**config.mk**
```make
export PLATFORM = asap7
export DESIGN_NAME = lif_tdm_scheduler
export DESIGN_NICKNAME = d
export VERILOG_FILES = /design/src/rtl/lif_sched_pkg.sv /design/src/rtl/lif_tdm_scheduler_lif_update.sv /design/src/rtl/lif_tdm_scheduler.sv
export SDC_FILE = /design/constraint.sdc
export NUM_CORES = 1
export LEC_CHECK = 0
export ABC_CLOCK_PERIOD_IN_PS = 420
export BUFFER_PORTS_ARGS = -buffer_cell BUFx2_ASAP7_75t_R
export CORE_MARGIN = 1.5
export CORE_UTILIZATION = 53
export CORNER = TC
export DETAILED_ROUTE_END_ITERATION = 6
export PLACE_DENSITY = 0.79
export SYNTH_ARGS = -nofsm -noshare
export SYNTH_HDL_FRONTEND = slang
export SYNTH_HIERARCHICAL = 1
export SYNTH_MINIMUM_KEEP_SIZE = 0
export SYNTH_SLANG_ARGS = --single-unit
export TNS_END_PERCENT = 100
```
**constraint.sdc**
```tcl
# times in ps, capacitances in fF
create_clock -name clk -period 420 [get_ports clk]
set_input_delay 0 -clock clk [delete_from_list [all_inputs] [get_ports clk]]
set_output_delay 0 -clock clk [all_outputs]
set_load 1 [all_outputs]
```
**src/rtl/lif_sched_pkg.sv**
```systemverilog
// Shared types and helpers for the time-multiplexed LIF scheduler.
package lif_sched_pkg;

   typedef enum logic [1:0] {
      IDLE = 2'd0,
      RUN  = 2'd1,
      DONE = 2'd2
   } sched_state_t;

   // Index width that stays at least one bit for degenerate sizes.
   function automatic int idx_width(input int n);
      return (n > 1) ? $clog2(n) : 1;
   endfunction

   function automatic int sat_max(input int w);
      return (w >= 31) ? 32'h7fff_ffff : ((1 << w) - 1);
   endfunction

   localparam int SAT_MAX_W8 = sat_max(8);

endpackage

```
**src/rtl/lif_tdm_scheduler_lif_update.sv**
```systemverilog
// Combinational single-neuron leaky-integrate-and-fire step with saturating sum.
module lif_update
   import lif_sched_pkg::*;
#(
   parameter int WIDTH      = 8,
   parameter int THRESHOLD  = 128,
   parameter int LEAK_SHIFT = 1
) (
   input  logic [WIDTH-1:0] state,
   input  logic [WIDTH-1:0] stim,
   output logic [WIDTH-1:0] next_state,
   output logic             spike
);

   localparam int              SAT_INT = sat_max(WIDTH);
   localparam logic [WIDTH-1:0] SAT_MAX = SAT_INT[WIDTH-1:0];
   localparam logic [WIDTH-1:0] THRESH  = WIDTH'(THRESHOLD);

   function automatic logic [WIDTH-1:0] saturate(input logic [WIDTH:0] v);
      return v[WIDTH] ? SAT_MAX : v[WIDTH-1:0];
   endfunction

   logic [WIDTH:0]   sum_raw;
   logic [WIDTH-1:0] sum_sat;

   always_comb begin
      sum_raw    = {1'b0, (state >> LEAK_SHIFT)} + {1'b0, stim};
      sum_sat    = saturate(sum_raw);
      spike      = (sum_sat >= THRESH);
      next_state = spike ? '0 : sum_sat;
   end

endmodule

```
**src/rtl/lif_tdm_scheduler.sv**
```systemverilog
// LIF engine sweeping N neuron states through one shared update datapath per tick.
// Optional refractory counters are built when LIF_SCHED_REFRACTORY_EN is defined.
module lif_tdm_scheduler
   import lif_sched_pkg::*;
#(
   parameter int N_NEURONS     = 4,
   parameter int WIDTH         = 8,
   parameter int THRESHOLD     = 128,
   parameter int LEAK_SHIFT    = 1,
   parameter int REFRACT_STEPS = 2
) (
   input  logic                       clk,
   input  logic                       rst,
   input  logic                       tick,
   input  logic [N_NEURONS*WIDTH-1:0] cur_in,
   input  logic [N_NEURONS-1:0]       chain_mask,
   input  logic [idx_width(N_NEURONS)-1:0] state_sel,
   output logic [WIDTH-1:0]           state_out,
   output logic [N_NEURONS-1:0]       spikes,
   output logic                       busy,
   output logic                       done,
   output logic                       overrun
);

   localparam int IDX_W = idx_width(N_NEURONS);
   localparam logic [IDX_W-1:0] LAST_IDX = IDX_W'(N_NEURONS - 1);

   sched_state_t     st, st_next;
   logic [IDX_W-1:0] idx, idx_next;
   logic             upd_en, last;

   logic [WIDTH-1:0]     states [N_NEURONS];
   logic [N_NEURONS-1:0] shadow, shadow_new;
   logic [N_NEURONS-1:0] spikes_q;
   logic                 overrun_q;

   logic [WIDTH-1:0] cur_state, chain_src, ext_src, sel_src, stim;
   logic [WIDTH-1:0] upd_state;
   logic             upd_spike, chain_sel, stim_block;

   always_comb begin
      st_next  = st;
      idx_next = idx;
      upd_en   = 1'b0;
      last     = 1'b0;
      case (st)
         IDLE: begin
            if (tick) begin
               st_next  = RUN;
               idx_next = '0;
            end
         end
         RUN: begin
            upd_en = 1'b1;
            if (idx == LAST_IDX) begin
               st_next = DONE;
               last    = 1'b1;
            end else begin
               idx_next = idx + 1'b1;
            end
         end
         DONE:    st_next = IDLE;
         default: st_next = IDLE;
      endcase
   end

   // Neuron idx-1 was written on an earlier cycle, so chaining sees this sweep's value.
   always_comb begin
      cur_state = states[idx];
      chain_src = states[idx - 1'b1];
      ext_src   = cur_in[idx*WIDTH +: WIDTH];
      chain_sel = chain_mask[idx] && (idx != '0);
      sel_src   = chain_sel ? chain_src : ext_src;
      stim      = stim_block ? '0 : sel_src;
   end

   lif_update #(
      .WIDTH      (WIDTH),
      .THRESHOLD  (THRESHOLD),
      .LEAK_SHIFT (LEAK_SHIFT)
   ) u_update (
      .state      (cur_state),
      .stim       (stim),
      .next_state (upd_state),
      .spike      (upd_spike)
   );

   always_comb begin
      shadow_new      = shadow;
      shadow_new[idx] = upd_spike;
   end

   always_ff @(posedge clk) begin
      if (rst) begin
         st        <= IDLE;
         idx       <= '0;
         shadow    <= '0;
         spikes_q  <= '0;
         overrun_q <= 1'b0;
         for (int k = 0; k < N_NEURONS; k++) states[k] <= '0;
      end else begin
         st  <= st_next;
         idx <= idx_next;
         if (upd_en) begin
            states[idx] <= upd_state;
            shadow      <= shadow_new;
         end
         if (last) spikes_q <= shadow_new;
         if (tick && (st != IDLE)) overrun_q <= 1'b1;
      end
   end

`ifdef LIF_SCHED_REFRACTORY_EN
   localparam int CNT_W = idx_width(REFRACT_STEPS + 1);
   localparam logic [CNT_W-1:0] REFRACT_LOAD = CNT_W'(REFRACT_STEPS);

   logic [CNT_W-1:0] refr_cnt [N_NEURONS];

   assign stim_block = (refr_cnt[idx] != '0);

   // A refractory neuron still leaks; its counter ticks down once per visit.
   always_ff @(posedge clk) begin
      if (rst) begin
         for (int k = 0; k < N_NEURONS; k++) refr_cnt[k] <= '0;
      end else if (upd_en) begin
         if (upd_spike)       refr_cnt[idx] <= REFRACT_LOAD;
         else if (stim_block) refr_cnt[idx] <= refr_cnt[idx] - 1'b1;
      end
   end
`else
   assign stim_block = 1'b0;
`endif

   always_comb begin
      state_out = '0;
      if (int'(state_sel) < N_NEURONS) state_out = states[state_sel];
   end

   assign spikes  = spikes_q;
   assign busy    = (st != IDLE);
   assign done    = (st == DONE);
   assign overrun = overrun_q;

endmodule

```
**asap7_excerpts/config.mk**
```make
# Excerpt of asap7/config.mk
# The design's config.mk overrides what is set with ?=.
export DONT_USE_CELLS          = *x1p*_ASAP7* *xp*_ASAP7*
export DONT_USE_CELLS          += SDF* ICG*
export PLACE_DENSITY ?= 0.60
export MIN_ROUTING_LAYER       ?= M2
export MIN_CLK_ROUTING_LAYER   ?= M4
export MAX_ROUTING_LAYER       ?= M7
```
**asap7_excerpts/tech.lef**
```lef
# Excerpt of asap7/lef/asap7_tech_1x_201209.lef
LAYER M2
  TYPE ROUTING ;
  DIRECTION HORIZONTAL ;
  WIDTH 0.018 ;
  PITCH 0.045 0.036 ;
END M2
LAYER M3
  TYPE ROUTING ;
  DIRECTION VERTICAL ;
  PITCH 0.036 ;
  WIDTH 0.018 ;
END M3
LAYER M4
  TYPE ROUTING ;
  DIRECTION HORIZONTAL ;
  PITCH 0.048 ;
  WIDTH 0.024 ;
END M4
LAYER M5
  TYPE ROUTING ;
  DIRECTION VERTICAL ;
  PITCH 0.048 ;
  WIDTH 0.024 ;
END M5
LAYER M6
  TYPE ROUTING ;
  DIRECTION HORIZONTAL ;
  PITCH 0.064 ;
  WIDTH 0.032 ;
END M6
LAYER M7
  TYPE ROUTING ;
  DIRECTION VERTICAL ;
  PITCH 0.064 ;
  WIDTH 0.032 ;
  TYPE ROUTING ;
  DIRECTION VERTICAL ;
END M7
# Excerpt of asap7/lef/asap7sc7p5t_28_R_1x_220121a.lef
SITE asap7sc7p5t
  CLASS CORE ;
  SIZE 0.054 BY 0.270 ;
END asap7sc7p5t
```
**asap7_excerpts/setRC.tcl**
```tcl
# Excerpt of asap7/setRC.tcl
# Resistance in kohm and capacitance in fF, per um of wire. Final timing uses extracted values instead.
set_layer_rc -layer M2 -resistance 4.62311E-02 -capacitance 1.84542E-01
set_layer_rc -layer M3 -resistance 3.63251E-02 -capacitance 1.53955E-01
set_layer_rc -layer M4 -resistance 2.03083E-02 -capacitance 1.89434E-01
set_layer_rc -layer M5 -resistance 1.93005E-02 -capacitance 1.71593E-01
set_layer_rc -layer M6 -resistance 1.18619E-02 -capacitance 1.76146E-01
set_layer_rc -layer M7 -resistance 1.25311E-02 -capacitance 1.47030E-01
set_wire_rc -signal -resistance 3.23151E-02 -capacitance 1.73323E-01
set_wire_rc -clock -resistance 5.13971E-02 -capacitance 1.44549E-01
```
**asap7_excerpts/cells.lib**
```liberty
/* Parts of the Liberty data used for synthesis and timing (excerpt, values as in the source).
   Cells: for some kinds of gate, the type with the most instances after synthesis of the first run.
   Some cells of the worst setup path after layout of the first run are included. Some of that
   path's arcs have their delay table, in full. Where several tables fit an arc's edges, the slowest
   sets its delay; tables that set no delay on this path are left out. The other tables are samples,
   cut to their first index points. Units and nominal conditions, the same in each file, are given
   once. Other cells, attributes and tables are omitted. */
/* asap7/lib/NLDM/asap7sc7p5t_AO_RVT_TT_nldm_211120.lib.gz */
library (asap7sc7p5t_AO_RVT_TT_nldm_211120) {
  delay_model : table_lookup;
  capacitive_load_unit (1,ff);
  leakage_power_unit : "1pW";
  time_unit : "1ps";
  voltage_unit : "1V";
  input_threshold_pct_fall : 50;
  input_threshold_pct_rise : 50;
  nom_temperature : 25;
  nom_voltage : 0.7;
  output_threshold_pct_fall : 50;
  output_threshold_pct_rise : 50;
  slew_lower_threshold_pct_fall : 10;
  slew_lower_threshold_pct_rise : 10;
  slew_upper_threshold_pct_fall : 90;
  slew_upper_threshold_pct_rise : 90;
  operating_conditions (PVT_0P7V_25C) {
    process : 1;
    temperature : 25;
    voltage : 0.7;
  }
  lu_table_template (delay_template_7x7_x1) {
    variable_1 : input_net_transition;
    variable_2 : total_output_net_capacitance;
  }
  cell (AO21x1_ASAP7_75t_R) {
    area : 0.08748;
    leakage_power () {
      value : 121.333;
    }
    pin (Y) {
      direction : output;
      function : "(A1 * A2) + (B)";
      max_capacitance : 46.08;
    }
    pin (A1) {
      direction : input;
      capacitance : 0.556025;
      rise_capacitance : 0.556025;
      fall_capacitance : 0.547479;
    }
    pin (A2) {
      direction : input;
      capacitance : 0.57002;
      rise_capacitance : 0.57002;
      fall_capacitance : 0.56961;
    }
    pin (B) {
      direction : input;
      capacitance : 0.570737;
      rise_capacitance : 0.56451;
      fall_capacitance : 0.570737;
    }
  }
  cell (AO32x1_ASAP7_75t_R) {
    area : 0.11664;
    pin (Y) {
      direction : output;
      function : "(A1 * A2 * A3) + (B1 * B2)";
      max_capacitance : 46.08;
      timing () {
        related_pin : "A1";
        timing_sense : positive_unate;
        timing_type : combinational;
        when : "(A2 * A3 * B1 * !B2)";
        cell_rise (delay_template_7x7_x1) {
          index_1 ("5, 10, 20, 40, 80, 160, 320");
          index_2 ("0.72, 1.44, 2.88, 5.76, 11.52, 23.04, 46.08");
          values ( \
            "22.3486, 26.0552, 32.5494, 44.401, 67.2998, 112.763, 203.525", \
            "23.6547, 27.4155, 33.9073, 45.7506, 68.661, 114.12, 204.886", \
            "26.7533, 30.5041, 36.9955, 48.848, 71.7622, 117.239, 208.007", \
            "31.8499, 35.6731, 42.2227, 54.1182, 77.0557, 122.55, 213.318", \
            "38.6993, 42.5441, 49.2061, 61.2712, 84.4358, 129.956, 220.72", \
            "47.8672, 51.9042, 58.615, 70.6262, 93.7792, 139.613, 230.495", \
            "59.1693, 63.6419, 70.7399, 82.8467, 105.914, 151.6, 242.749" \
          );
        }
      }
    }
    pin (A1) {
      direction : input;
      capacitance : 0.502399;
      rise_capacitance : 0.498511;
      fall_capacitance : 0.502399;
    }
    pin (A2) {
      direction : input;
      capacitance : 0.416872;
      rise_capacitance : 0.416872;
      fall_capacitance : 0.413182;
    }
    pin (A3) {
      direction : input;
      capacitance : 0.465327;
      rise_capacitance : 0.465327;
      fall_capacitance : 0.461051;
    }
    pin (B1) {
      direction : input;
      capacitance : 0.443051;
      rise_capacitance : 0.443051;
      fall_capacitance : 0.443037;
    }
    pin (B2) {
      direction : input;
      capacitance : 0.401133;
      rise_capacitance : 0.401133;
      fall_capacitance : 0.395474;
    }
  }
}
/* asap7/lib/NLDM/asap7sc7p5t_INVBUF_RVT_TT_nldm_220122.lib.gz */
library (asap7sc7p5t_INVBUF_RVT_TT_nldm_211120) {
  lu_table_template (delay_template_7x7_x1) {
    variable_1 : input_net_transition;
    variable_2 : total_output_net_capacitance;
  }
  cell (BUFx3_ASAP7_75t_R) {
    area : 0.08748;
    pin (Y) {
      direction : output;
      function : "A";
      max_capacitance : 92.16;
      timing () {
        related_pin : "A";
        timing_sense : positive_unate;
        timing_type : combinational;
        cell_fall (delay_template_7x7_x1) {
          index_1 ("5, 10, 20, 40, 80, 160, 320");
          index_2 ("1.44, 2.88, 5.76, 11.52, 23.04, 46.08, 92.16");
          values ( \
            "16.6395, 18.8667, 22.6254, 29.2754, 41.9648, 67.0208, 116.975", \
            "18.3329, 20.5664, 24.3236, 30.9962, 43.6936, 68.7655, 118.733", \
            "22.0225, 24.2364, 27.9728, 34.4761, 47.1618, 72.2073, 122.171", \
            "28.2286, 30.5576, 34.4179, 41.1153, 53.6814, 78.6843, 128.637", \
            "36.802, 39.3076, 43.3931, 50.3196, 63.009, 88.0221, 137.98", \
            "48.5232, 51.374, 55.7983, 62.9923, 75.8811, 100.929, 150.946", \
            "64.3952, 67.6884, 72.6856, 80.5673, 93.6845, 118.575, 168.232" \
          );
        }
      }
    }
    pin (A) {
      direction : input;
      capacitance : 0.62959;
      rise_capacitance : 0.62959;
      fall_capacitance : 0.629566;
    }
  }
  cell (INVx1_ASAP7_75t_R) {
    area : 0.04374;
    leakage_power () {
      value : 51.1588;
    }
    pin (Y) {
      direction : output;
      function : "!A";
      max_capacitance : 46.08;
    }
    pin (A) {
      direction : input;
      capacitance : 0.619928;
      rise_capacitance : 0.619928;
      fall_capacitance : 0.619647;
    }
  }
}
/* asap7/lib/NLDM/asap7sc7p5t_OA_RVT_TT_nldm_211120.lib.gz */
library (asap7sc7p5t_OA_RVT_TT_nldm_211120) {
  lu_table_template (delay_template_7x7_x1) {
    variable_1 : input_net_transition;
    variable_2 : total_output_net_capacitance;
  }
  cell (OA31x2_ASAP7_75t_R) {
    area : 0.2187;
    pin (Y) {
      direction : output;
      function : "(A1 * B1) + (A2 * B1) + (A3 * B1)";
      max_capacitance : 92.16;
      timing () {
        related_pin : "A3";
        timing_sense : positive_unate;
        timing_type : combinational;
        cell_rise (delay_template_7x7_x1) {
          index_1 ("5, 10, 20, 40, 80, 160, 320");
          index_2 ("1.44, 2.88, 5.76, 11.52, 23.04, 46.08, 92.16");
          values ( \
            "25.0597, 28.948, 35.5849, 47.5392, 70.5684, 116.254, 207.462", \
            "26.418, 30.3392, 36.9512, 48.9353, 71.9606, 117.645, 208.855", \
            "29.3961, 33.2785, 39.8913, 51.8587, 74.8906, 120.668, 211.832", \
            "35.1633, 39.0822, 45.7021, 57.6546, 80.714, 126.412, 217.638", \
            "43.4085, 47.4747, 54.2281, 66.5204, 89.6147, 135.322, 226.557", \
            "55.3356, 59.6919, 66.6801, 78.7915, 102.048, 148.162, 239.359", \
            "71.7353, 76.673, 84.1675, 96.7368, 119.841, 165.786, 257.357" \
          );
        }
      }
    }
    pin (A1) {
      direction : input;
      capacitance : 0.881756;
      rise_capacitance : 0.865563;
      fall_capacitance : 0.881756;
    }
    pin (A2) {
      direction : input;
      capacitance : 0.886317;
      rise_capacitance : 0.871746;
      fall_capacitance : 0.886317;
    }
    pin (A3) {
      direction : input;
      capacitance : 1.06364;
      rise_capacitance : 1.06364;
      fall_capacitance : 1.06217;
    }
    pin (B1) {
      direction : input;
      capacitance : 0.5018;
      rise_capacitance : 0.5018;
      fall_capacitance : 0.494049;
    }
  }
}
/* asap7/lib/NLDM/asap7sc7p5t_SEQ_RVT_TT_nldm_220123.lib */
library (asap7sc7p5t_SEQ_RVT_TT_nldm_220123) {
  power_lut_template (passive_power_template_7x1) {
    variable_1 : input_transition_time;
  }
  cell (DFFHQNx1_ASAP7_75t_R) {
    area : 0.2916;
    leakage_power () {
      value : 229.737;
    }
    pin (QN) {
      direction : output;
      function : "IQN";
      max_capacitance : 46.08;
    }
    pin (CLK) {
      direction : input;
      capacitance : 0.474736;
      rise_capacitance : 0.474467;
      fall_capacitance : 0.474736;
      internal_power () {
        when : "(!D * !QN)";
        fall_power (passive_power_template_7x1) {
          index_1 ("5, 10");
          values ( \
            "0.573837, 0.570405" \
          );
        }
      }
    }
    pin (D) {
      direction : input;
      capacitance : 0.558822;
      rise_capacitance : 0.558822;
      fall_capacitance : 0.555706;
    }
    ff (IQN,IQNN) {
      clocked_on : "CLK";
      next_state : "!D";
    }
  }
}
```
The excerpt's cells in the synthesized netlist of the first run
{"cell_type": "AO21x1", "count": 63, "area_um2": 5.511}
{"cell_type": "INVx1", "count": 54, "area_um2": 2.362}
{"cell_type": "DFFHQNx1", "count": 46, "area_um2": 13.414}
{"cell_type": "AO32x1", "count": 10, "area_um2": 1.166}
{"cell_type": "BUFx3", "count": 7, "area_um2": 0.612}
{"cell_type": "OA31x2", "count": 1, "area_um2": 0.219}
{"cell_type": "other types (35)", "count": 264, "area_um2": 29.233}
{"cell_type": "total", "count": 445, "area_um2": 52.517}

Slew, load and delay along the final worst setup path of the first run
Loads are pin plus wire capacitance. Wire resistance can move a delay away from a plain table lookup.
{"block": "layout_launch", "path_type": "reg-to-reg", "launch_clk_at_ps": 54.8}
{"cell_type": "DFFHQNx2", "pins": "CLK -> QN", "edges": "rise -> fall", "input_wire_delay_ps": 0.0, "input_transition_ps": 38.2, "load_cap_fF": 6.96, "cell_delay_ps": 85.2, "out_arrival_ps": 140.0}
{"cell_type": "BUFx3", "pins": "A -> Y", "edges": "fall -> fall", "input_wire_delay_ps": 0.5, "input_transition_ps": 45.9, "load_cap_fF": 1.34, "cell_delay_ps": 29.3, "out_arrival_ps": 169.8}
{"cell_type": "OA211x2", "pins": "A2 -> Y", "edges": "fall -> fall", "input_wire_delay_ps": 0.1, "input_transition_ps": 9.2, "load_cap_fF": 5.68, "cell_delay_ps": 42.4, "out_arrival_ps": 212.2}
{"cell_type": "OA22x2", "pins": "A1 -> Y", "edges": "fall -> fall", "input_wire_delay_ps": 0.7, "input_transition_ps": 30.5, "load_cap_fF": 1.41, "cell_delay_ps": 30.9, "out_arrival_ps": 243.8}
{"cell_type": "AOI21x1", "pins": "B -> Y", "edges": "fall -> rise", "input_wire_delay_ps": 0.2, "input_transition_ps": 12.2, "load_cap_fF": 1.49, "cell_delay_ps": 15.6, "out_arrival_ps": 259.6}
{"cell_type": "INVx1", "pins": "A -> Y", "edges": "rise -> fall", "input_wire_delay_ps": 0.1, "input_transition_ps": 21.2, "load_cap_fF": 1.92, "cell_delay_ps": 15.3, "out_arrival_ps": 275.0}
{"cell_type": "FAx1", "pins": "A -> CON", "edges": "fall -> rise", "input_wire_delay_ps": 0.1, "input_transition_ps": 18.0, "load_cap_fF": 1.40, "cell_delay_ps": 28.8, "out_arrival_ps": 303.9}
{"cell_type": "MAJx2", "pins": "A -> Y", "edges": "rise -> rise", "input_wire_delay_ps": 0.1, "input_transition_ps": 44.0, "load_cap_fF": 0.65, "cell_delay_ps": 31.2, "out_arrival_ps": 335.2}
{"cell_type": "MAJx2", "pins": "A -> Y", "edges": "rise -> rise", "input_wire_delay_ps": 0.0, "input_transition_ps": 10.2, "load_cap_fF": 1.69, "cell_delay_ps": 24.3, "out_arrival_ps": 359.5}
{"cell_type": "AND3x4", "pins": "B -> Y", "edges": "rise -> rise", "input_wire_delay_ps": 0.1, "input_transition_ps": 13.9, "load_cap_fF": 3.73, "cell_delay_ps": 30.7, "out_arrival_ps": 390.3}
{"cell_type": "OA31x2", "pins": "A3 -> Y", "edges": "rise -> rise", "input_wire_delay_ps": 0.2, "input_transition_ps": 16.5, "load_cap_fF": 3.98, "cell_delay_ps": 34.3, "out_arrival_ps": 424.8}
{"cell_type": "OA21x2", "pins": "A2 -> Y", "edges": "rise -> rise", "input_wire_delay_ps": 1.2, "input_transition_ps": 25.7, "load_cap_fF": 2.70, "cell_delay_ps": 29.8, "out_arrival_ps": 455.8}
{"cell_type": "AO32x1", "pins": "A1 -> Y", "edges": "rise -> rise", "input_wire_delay_ps": 0.2, "input_transition_ps": 17.8, "load_cap_fF": 0.66, "cell_delay_ps": 25.7, "out_arrival_ps": 481.8}
{"block": "layout_capture", "arrival_time_ps": 481.8, "t_required_ps": 462.1, "setup_slack_ps": -19.7}

==> results of run 1 <==
final timing paths:
kind | slack [ps] | from | endpoint | depth (start not counted)
worst min-delay path | 6 | rst | st[1] | 5
worst max-delay path | -20 | idx[1] | states[3][0] | 12
worst min register to register | 50 | spikes[2] | spikes[2] | 1
worst max register to register | -20 | idx[1] | states[3][0] | 12
power groups by stage:
stage | Sequential, W | Combinational [W] | Clock, W
6_report | 0.000141 | 0.000135 | 0.0000648
5_1_grt | 0.000141 | 0.000141 | 0.0000689
4_1_cts | 0.000141 | 0.000135 | 0.0000654
3_5_place_dp | 0.000147 | 0.000131 | 0
3_3_place_gp | 0.000147 | 0.000130 | 0
2_1_floorplan | 0.000146 | 0.000101 | 0
metal layers:
| metal | up-vias | part of all wire | track usage |
|---|---|---|---|
| M1 | 1679 | - | - |
| M2 | 2263 | 0.35 | 0.186 |
| M3 | 271 | 0.51 | 0.187 |
| M4 | 40 | 0.11 | 0.0132 |
| M5 | 0 | 0.035 | 0.0239 |
| M6 | 0 | 0 | 0 |
| M7 | - | 0 | 0 |
final cells by class:
| cell class | count | area share |
|---|---|---|
| Timing Repair Buffer | 103 | 0.142 |
| Inverter | 56 | 0.0423 |
| Sequential cell | 46 | 0.222 |
| Multi-Input combinational cell | 304 | 0.547 |
| Tap cell | 72 | 0.0346 |
| Tie cell | 1 | 0.000722 |
| Clock buffer | 8 | 0.0118 |
cell usage in the layout (no fill, tap or decap), types with 5 or more instances in the layout:
cell type	instances
AO32x1	10
INVx1	53
NAND2x1	41
BUFx3	36
AOI21x1	9
NOR2x1	21
OAI21x1	9
AND2x2	17
OA211x2	39
AO21x1	61
OR3x1	5
OR4x1	5
NOR3x1	18
OA22x2	10
BUFx2	65
BUFx6f	5
OA21x2	20
DFFHQNx1	45
XOR2x2	5
through the flow:
| step | cell area, µm² | hold WS (ps) | std cells |
|---|---|---|---|
| finish | 60.6 | 6.22 | 590 |
| global route | 60.6 | 6.36 | 590 |
| CTS | 60.6 | 5.88 | 590 |
| detailed placement | 58.7 | 35.4 | 570 |
| global placement | 58.7 | 35.6 | 570 |
| floorplan | 52.7 | 13.1 | 440 |
state kept, by name, summed over array words and instances (netlist names), named ones only:
register and cells:
states 32, spikes 4, shadow 3, idx 2
st 2, overrun 1
what timing repair did:
action / 4_1_cts / 5_1_grt
resized for setup: 5 / 0
pin swaps: 4 / 1
endpoints found under the hold margin: 11 / 0
setup endpoints to repair: 24 / 32
cloned: 1 / 0
hold buffers: 6 / 0
setup buffers: 5 / 0
worst min-delay path, cell delays in order:
cell	delay (ps)
BUFx2	13
BUFx2	15
BUFx2	23
INVx4	13
AND3x1	18
==> key figures, run 1 <==
Drt
  • WL M3: 589 µm
  • Drt wl/cell: 1.97 µm
  • Detailed-route via count: around 4300
  • M4 wire length: around 130 µm
  • DR DRC count: 0
  • Routed length on M2: 402 µm
  • Routed WL: around 1200 µm
  • Initial drt markers: 65
  • Antenna-violating nets left: 0
  • Via density: approximately 7
  • Number of iterations in the first detailed-routing pass: 4

Critical path
  • Worst path arrival time: 482 ps
  • CP top delay family: compound AO/OA/AOI/OAI gates
  • Most used cell, CP: MAJx2
  • Crit Path Class: flip-flop to flip-flop
  • Worst Setup End Kind: flip-flop
  • Crit-path slowest cell: DFFHQNx2
  • Critical path, cell by cell: BUFx3, OA211x2, OA22x2, AOI21x1, INVx1, FAx1, MAJx2, MAJx2, AND3x4, OA31x2, OA21x2, AO32x1
  • Worst EP required: 462 ps
  • Crit start category: flip-flop
  • CP Max Fanout: 6
  • CP peak stage delay: 85 ps
  • Buffers and inverters on the worst path: 2

CTS
  • Total clock sinks: 46
  • Clk slew on worst S/H paths: 41 ps
  • TritonCTS Buffers: 5
  • CTS root buf: BUFx2
  • Htree depth: 2
  • Max clock buf depth: 2
  • Clock Latency Late Sink: ~56 ps
  • CTS tree: built

Timing
  • Fmax: ~2300 MHz
  • Fin worst setup slack: -19.7 ps
  • Final setup viols: 30
  • Fin crit share: 1.05
  • RSZ-0062 raised after global routing: true
  • Worst-Margin Slew: around 170 ps
  • Rel. slew slack: 0.470
  • Total negative slack: -292 ps
  • Final Hold Vio Count: 0
  • Max Slew Vio Count: 0
  • Setup Skew: 5.70 ps
  • Fin crit period: 440 ps

Flow run
  • Max-cap viol count: 0

Final layout
  • Multi-input gate area: 33.2 µm²
  • Area growth syn-to-layout: 16.5%
  • # diodes: 0
  • Final core utilization: 0.631
  • Register area: between 10 and 15 µm²
  • Nets: 559
  • Filler cell count in the final layout: 532
  • Layout cell share with drive strength beyond 1: 0.434

Global route
  • Largest net degree at the start of global routing: 33
  • First-pass GRT wire length: 1880 µm
  • Vias in the first global route: 4028
  • Global-route usage over all layers: 0.0853
  • GRT overflow: 0

Die
  • Initial core utilization: 0.542
  • Row cnt: 36
  • Die height: 12.9 µm
  • Die area: 167 µm²
  • Chip Width: 12.9 µm
  • CORE AREA: 96.1 µm²
  • Num ports: 56

Logic synthesis
  • Post-synthesis cell count: 440
  • Syn_nets: a little under 500
  • Ys Warns: 33
  • Synth Cell Area: 52.1 µm²
  • Synthesized area per cell: between 0.1 and 0.15 µm²

Power and ir drop
  • Max VDD drop: 1670 µV
  • Clk pwr share: 0.190
  • Internal: roughly 0.00023 W
  • Final Total Pwr: 0.000341 W
  • P_leak: between 50 and 60 nW
  • Net Switching: 0.000110 W
  • Sequential share of power: 0.413
  • Cell Pwr Density: between 5000 and 6000 nW/µm²
  • Switching share of power: 0.323
  • Logic pwr share: 0.397

Placement
  • PortBufs: 54
  • Post-Place Worst Slack: -20.6 ps
  • Post-DP HPWL: a little under 900 µm
  • Final RePlAce weighted congestion: 0.585

Outcome
  • Run status: finished, violations left
  • Failing checks: setup timing

Min path
  • Hold WC Path Type: input port to flip-flop
(Power assumes the default switching activity.)
==> inputs of run 2 (changes only) <==
Settings changed: ABC_AREA set to 1, ABC_CLOCK_PERIOD_IN_PS 420 to not set, CORE_MARGIN 1.5 to not set, PLACE_DENSITY 0.79 to 0.78.
==> run 2 against run 1 <==
The flow still finishes with violations (setup timing). First-iteration DRC count down 22%. Total power up 23%. Final cell count is 8.3% higher. Via count down 0.82%. Clock-buffer cell count fell by 2. Combinational power rose by 64%. Sequential power about the same. Critical path type unchanged. Critical endpoint is now spikes[0].
==> key figures, run 2 <==
Power and ir drop
  • Cell Pwr Density: 6460 nW/µm²
  • P_leak: 56.3 nW
  • Sequential share of power: 0.342
  • Internal: approximately 0.00025 W
  • Net Switching: 0.000171 W
  • Logic pwr share: 0.529
  • Max VDD drop: 2000 µV
  • Clk pwr share: 0.130
  • Switching share of power: 0.409

Min path
  • Worst hold start: rst
  • Hold Path Stages: 5
  • Hold WC Path Type: input port to flip-flop
  • Worst Hold Endpoint: spikes[3]

CTS
  • Clock Latency Late Sink: between 50 and 60 ps
  • Total clock sinks: 46
  • CTS tree: built
  • Clk slew on worst S/H paths: 37 ps
  • CTS root buf: BUFx2
  • TritonCTS Buffers: 5
  • Max clock buf depth: 2
  • Htree depth: 2

Drt
  • Detailed-route via count: 4218
  • DR top layer: M5
  • Antenna-violating nets left: 0
  • Routed length on M2: between 400 and 500 µm
  • Number of iterations in the first detailed-routing pass: 3
  • Initial drt markers: 51
  • Drt wl/cell: 1.85 µm
  • DR DRC count: 0
  • Via density: 6.60
  • WL M3: about 600 µm
  • M4 wire length: 119 µm
  • Routed WL: 1180 µm

Critical path
  • Flop-to-flop setup slack: -9 ps
  • Worst reg2reg path depth: 16
  • Buffers and inverters on the worst path: 3
  • R2R Path Start: idx[0]
  • Most used cell, CP: NOR2x2
  • CP Max Fanout: 8
  • CP top delay family: simple AND/OR/NAND/NOR gates
  • CP peak stage delay: between 70 and 80 ps
  • Reg2reg end: spikes[0]
  • Crit-path slowest cell: DFFHQNx2
  • Critical path, cell by cell: BUFx6f, NOR2x2, NAND2x2, INVx2, NOR2x2, NAND2x1, NAND2x1, NOR2x1, NOR2x2, NAND2x2, INVx2, AOI21x1, NAND3x2, NOR2x1, AO21x1, OAI22x1
  • Worst Setup End Kind: flip-flop
  • Worst EP required: 459 ps
  • Worst path arrival time: 468 ps
  • Crit start category: flip-flop
  • Crit Path Class: flip-flop to flip-flop

Die
  • Chip Width: 12.2 µm
  • Row cnt: 37
  • CORE AREA: 101 µm²
  • Initial core utilization: 0.546
  • Num ports: 56
  • Die height: 12.2 µm
  • Die area: between 100 and 150 µm²

Final layout
  • Nets: 608
  • Biggest register: states
  • Final instance area: roughly 65 µm²
  • Filler cell count in the final layout: 555
  • Layout cell share with drive strength beyond 1: 0.331
  • Commonest non-fill, non-tap cell in the layout: AO21x1
  • Max FFs per register: 32
  • Area growth syn-to-layout: 17.3%
  • # diodes: 0
  • Final core utilization: 0.640
  • Finished Layout Cells: 639
  • Most frequent cells in the layout: AO21x1 (69), BUFx2 (64), INVx1 (59)

Global route
  • GRT overflow: 0
  • Largest net degree at the start of global routing: 18
  • Vias in the first global route: 3974
  • Global-route usage over all layers: 0.0986
  • First-pass GRT wire length: 1920 µm

Timing
  • Final setup viols: 26
  • Fin crit period: between 400 and 500 ps
  • Final Hold Vio Count: 0
  • Max Slew Vio Count: 0
  • Rel. slew slack: 0.519
  • Setup Skew: 4.72 ps
  • Worst-Margin Slew: 154 ps
  • Fin worst setup slack: -8.80 ps
  • RSZ-0062 raised after global routing: true
  • Fmax: 2330 MHz
  • Fin Hold WS: 2.95 ps
  • Fin crit share: 1.02
  • Total negative slack: -71.1 ps

Logic synthesis
  • Post-synthesis cell count: 478
  • Synthesized area per cell: about 0.12 µm²
  • Ys Warns: 33
  • Synth Cell Area: 55.3 µm²
  • Syn_nets: 520

Placement
  • PortBufs: 54
  • Placed Cells: between 600 and 700
  • Placed cell areas: 62.4 µm²
  • Final RePlAce weighted congestion: 0.598
  • Post-DP HPWL: roughly 920 µm

Flow run
  • Max-cap viol count: 0

Outcome
  • Failing checks: setup timing
  • Run status: finished, violations left
-- run 2: layer usage --
| layer | vias to the layer above | track usage |
|---|---|---|
| M5 | 0 | 0.0274 |
| M7 | - | 0 |
| M1 | 1709 | - |
| M6 | 0 | 0 |
| M2 | 2213 | 0.229 |
| M3 | 262 | 0.206 |
| M4 | 34 | 0.0147 |
-- run 2: worst max-delay path by stage --
stage	end	depth (start not counted)	start
final	spikes[0]	16	idx[0]
after global routing	spikes[0]	16	idx[0]
after CTS	states[2][5]	16	idx[0]
after detailed placement	shadow[0]	15	idx[0]
after global placement	shadow[0]	15	idx[0]
after floorplan	spikes[0]	17	idx[1]
-- run 2: metrics by stage --
step | setup WS [ps] | total power, W
6_report | -8.80 | 0.000419
3_5_place_dp | -13.0 | 0.000357
4_1_cts | -7.98 | 0.000416
5_1_grt | -22.1 | 0.000432
2_1_floorplan | 0.0733 | 0.000315
3_3_place_gp | -10.1 | 0.000355
-- run 2: area by class of cell --
cell class,instances,area (µm²),area share
Clock buffer,6,0.481,0.00742
Tap cell,74,2.16,0.0333
Inverter,77,3.69,0.0569
Sequential cell,46,13.4,0.207
Tie cell,1,0.0437,0.000674
Multi-Input combinational cell,330,36.0,0.554
Timing Repair Buffer,105,9.11,0.140
-- run 2: worst register-to-register path, delay by kind of cell, from the launching register on --
family                 cells  stage delay, ps
AO/OA/AOI/OAI              3              67
AND/OR/NAND/NOR           10             220
buffers and inverters      3              51
flip-flops                 1              75
-- run 2: what timing repair did --
action | 4_1_cts | 5_1_grt
resized for setup | 21 | 3
hold endpoints to repair | 10 | 0
setup buffers | 4 | 2
hold buffers | 5 | 0
cloned | 2 | 0
setup endpoints to repair | 35 | 35
pin swaps | 22 | 10
-- run 2: power by group through the flow --
stage                     Combinational (W)  Sequential, W   Clock, W
after floorplan                    0.000168       0.000148          0
after global placement             0.000206       0.000149          0
after detailed placement           0.000208       0.000149          0
after CTS                          0.000218       0.000143  0.0000546
after global routing               0.000231       0.000144  0.0000573
final                              0.000222       0.000143  0.0000543
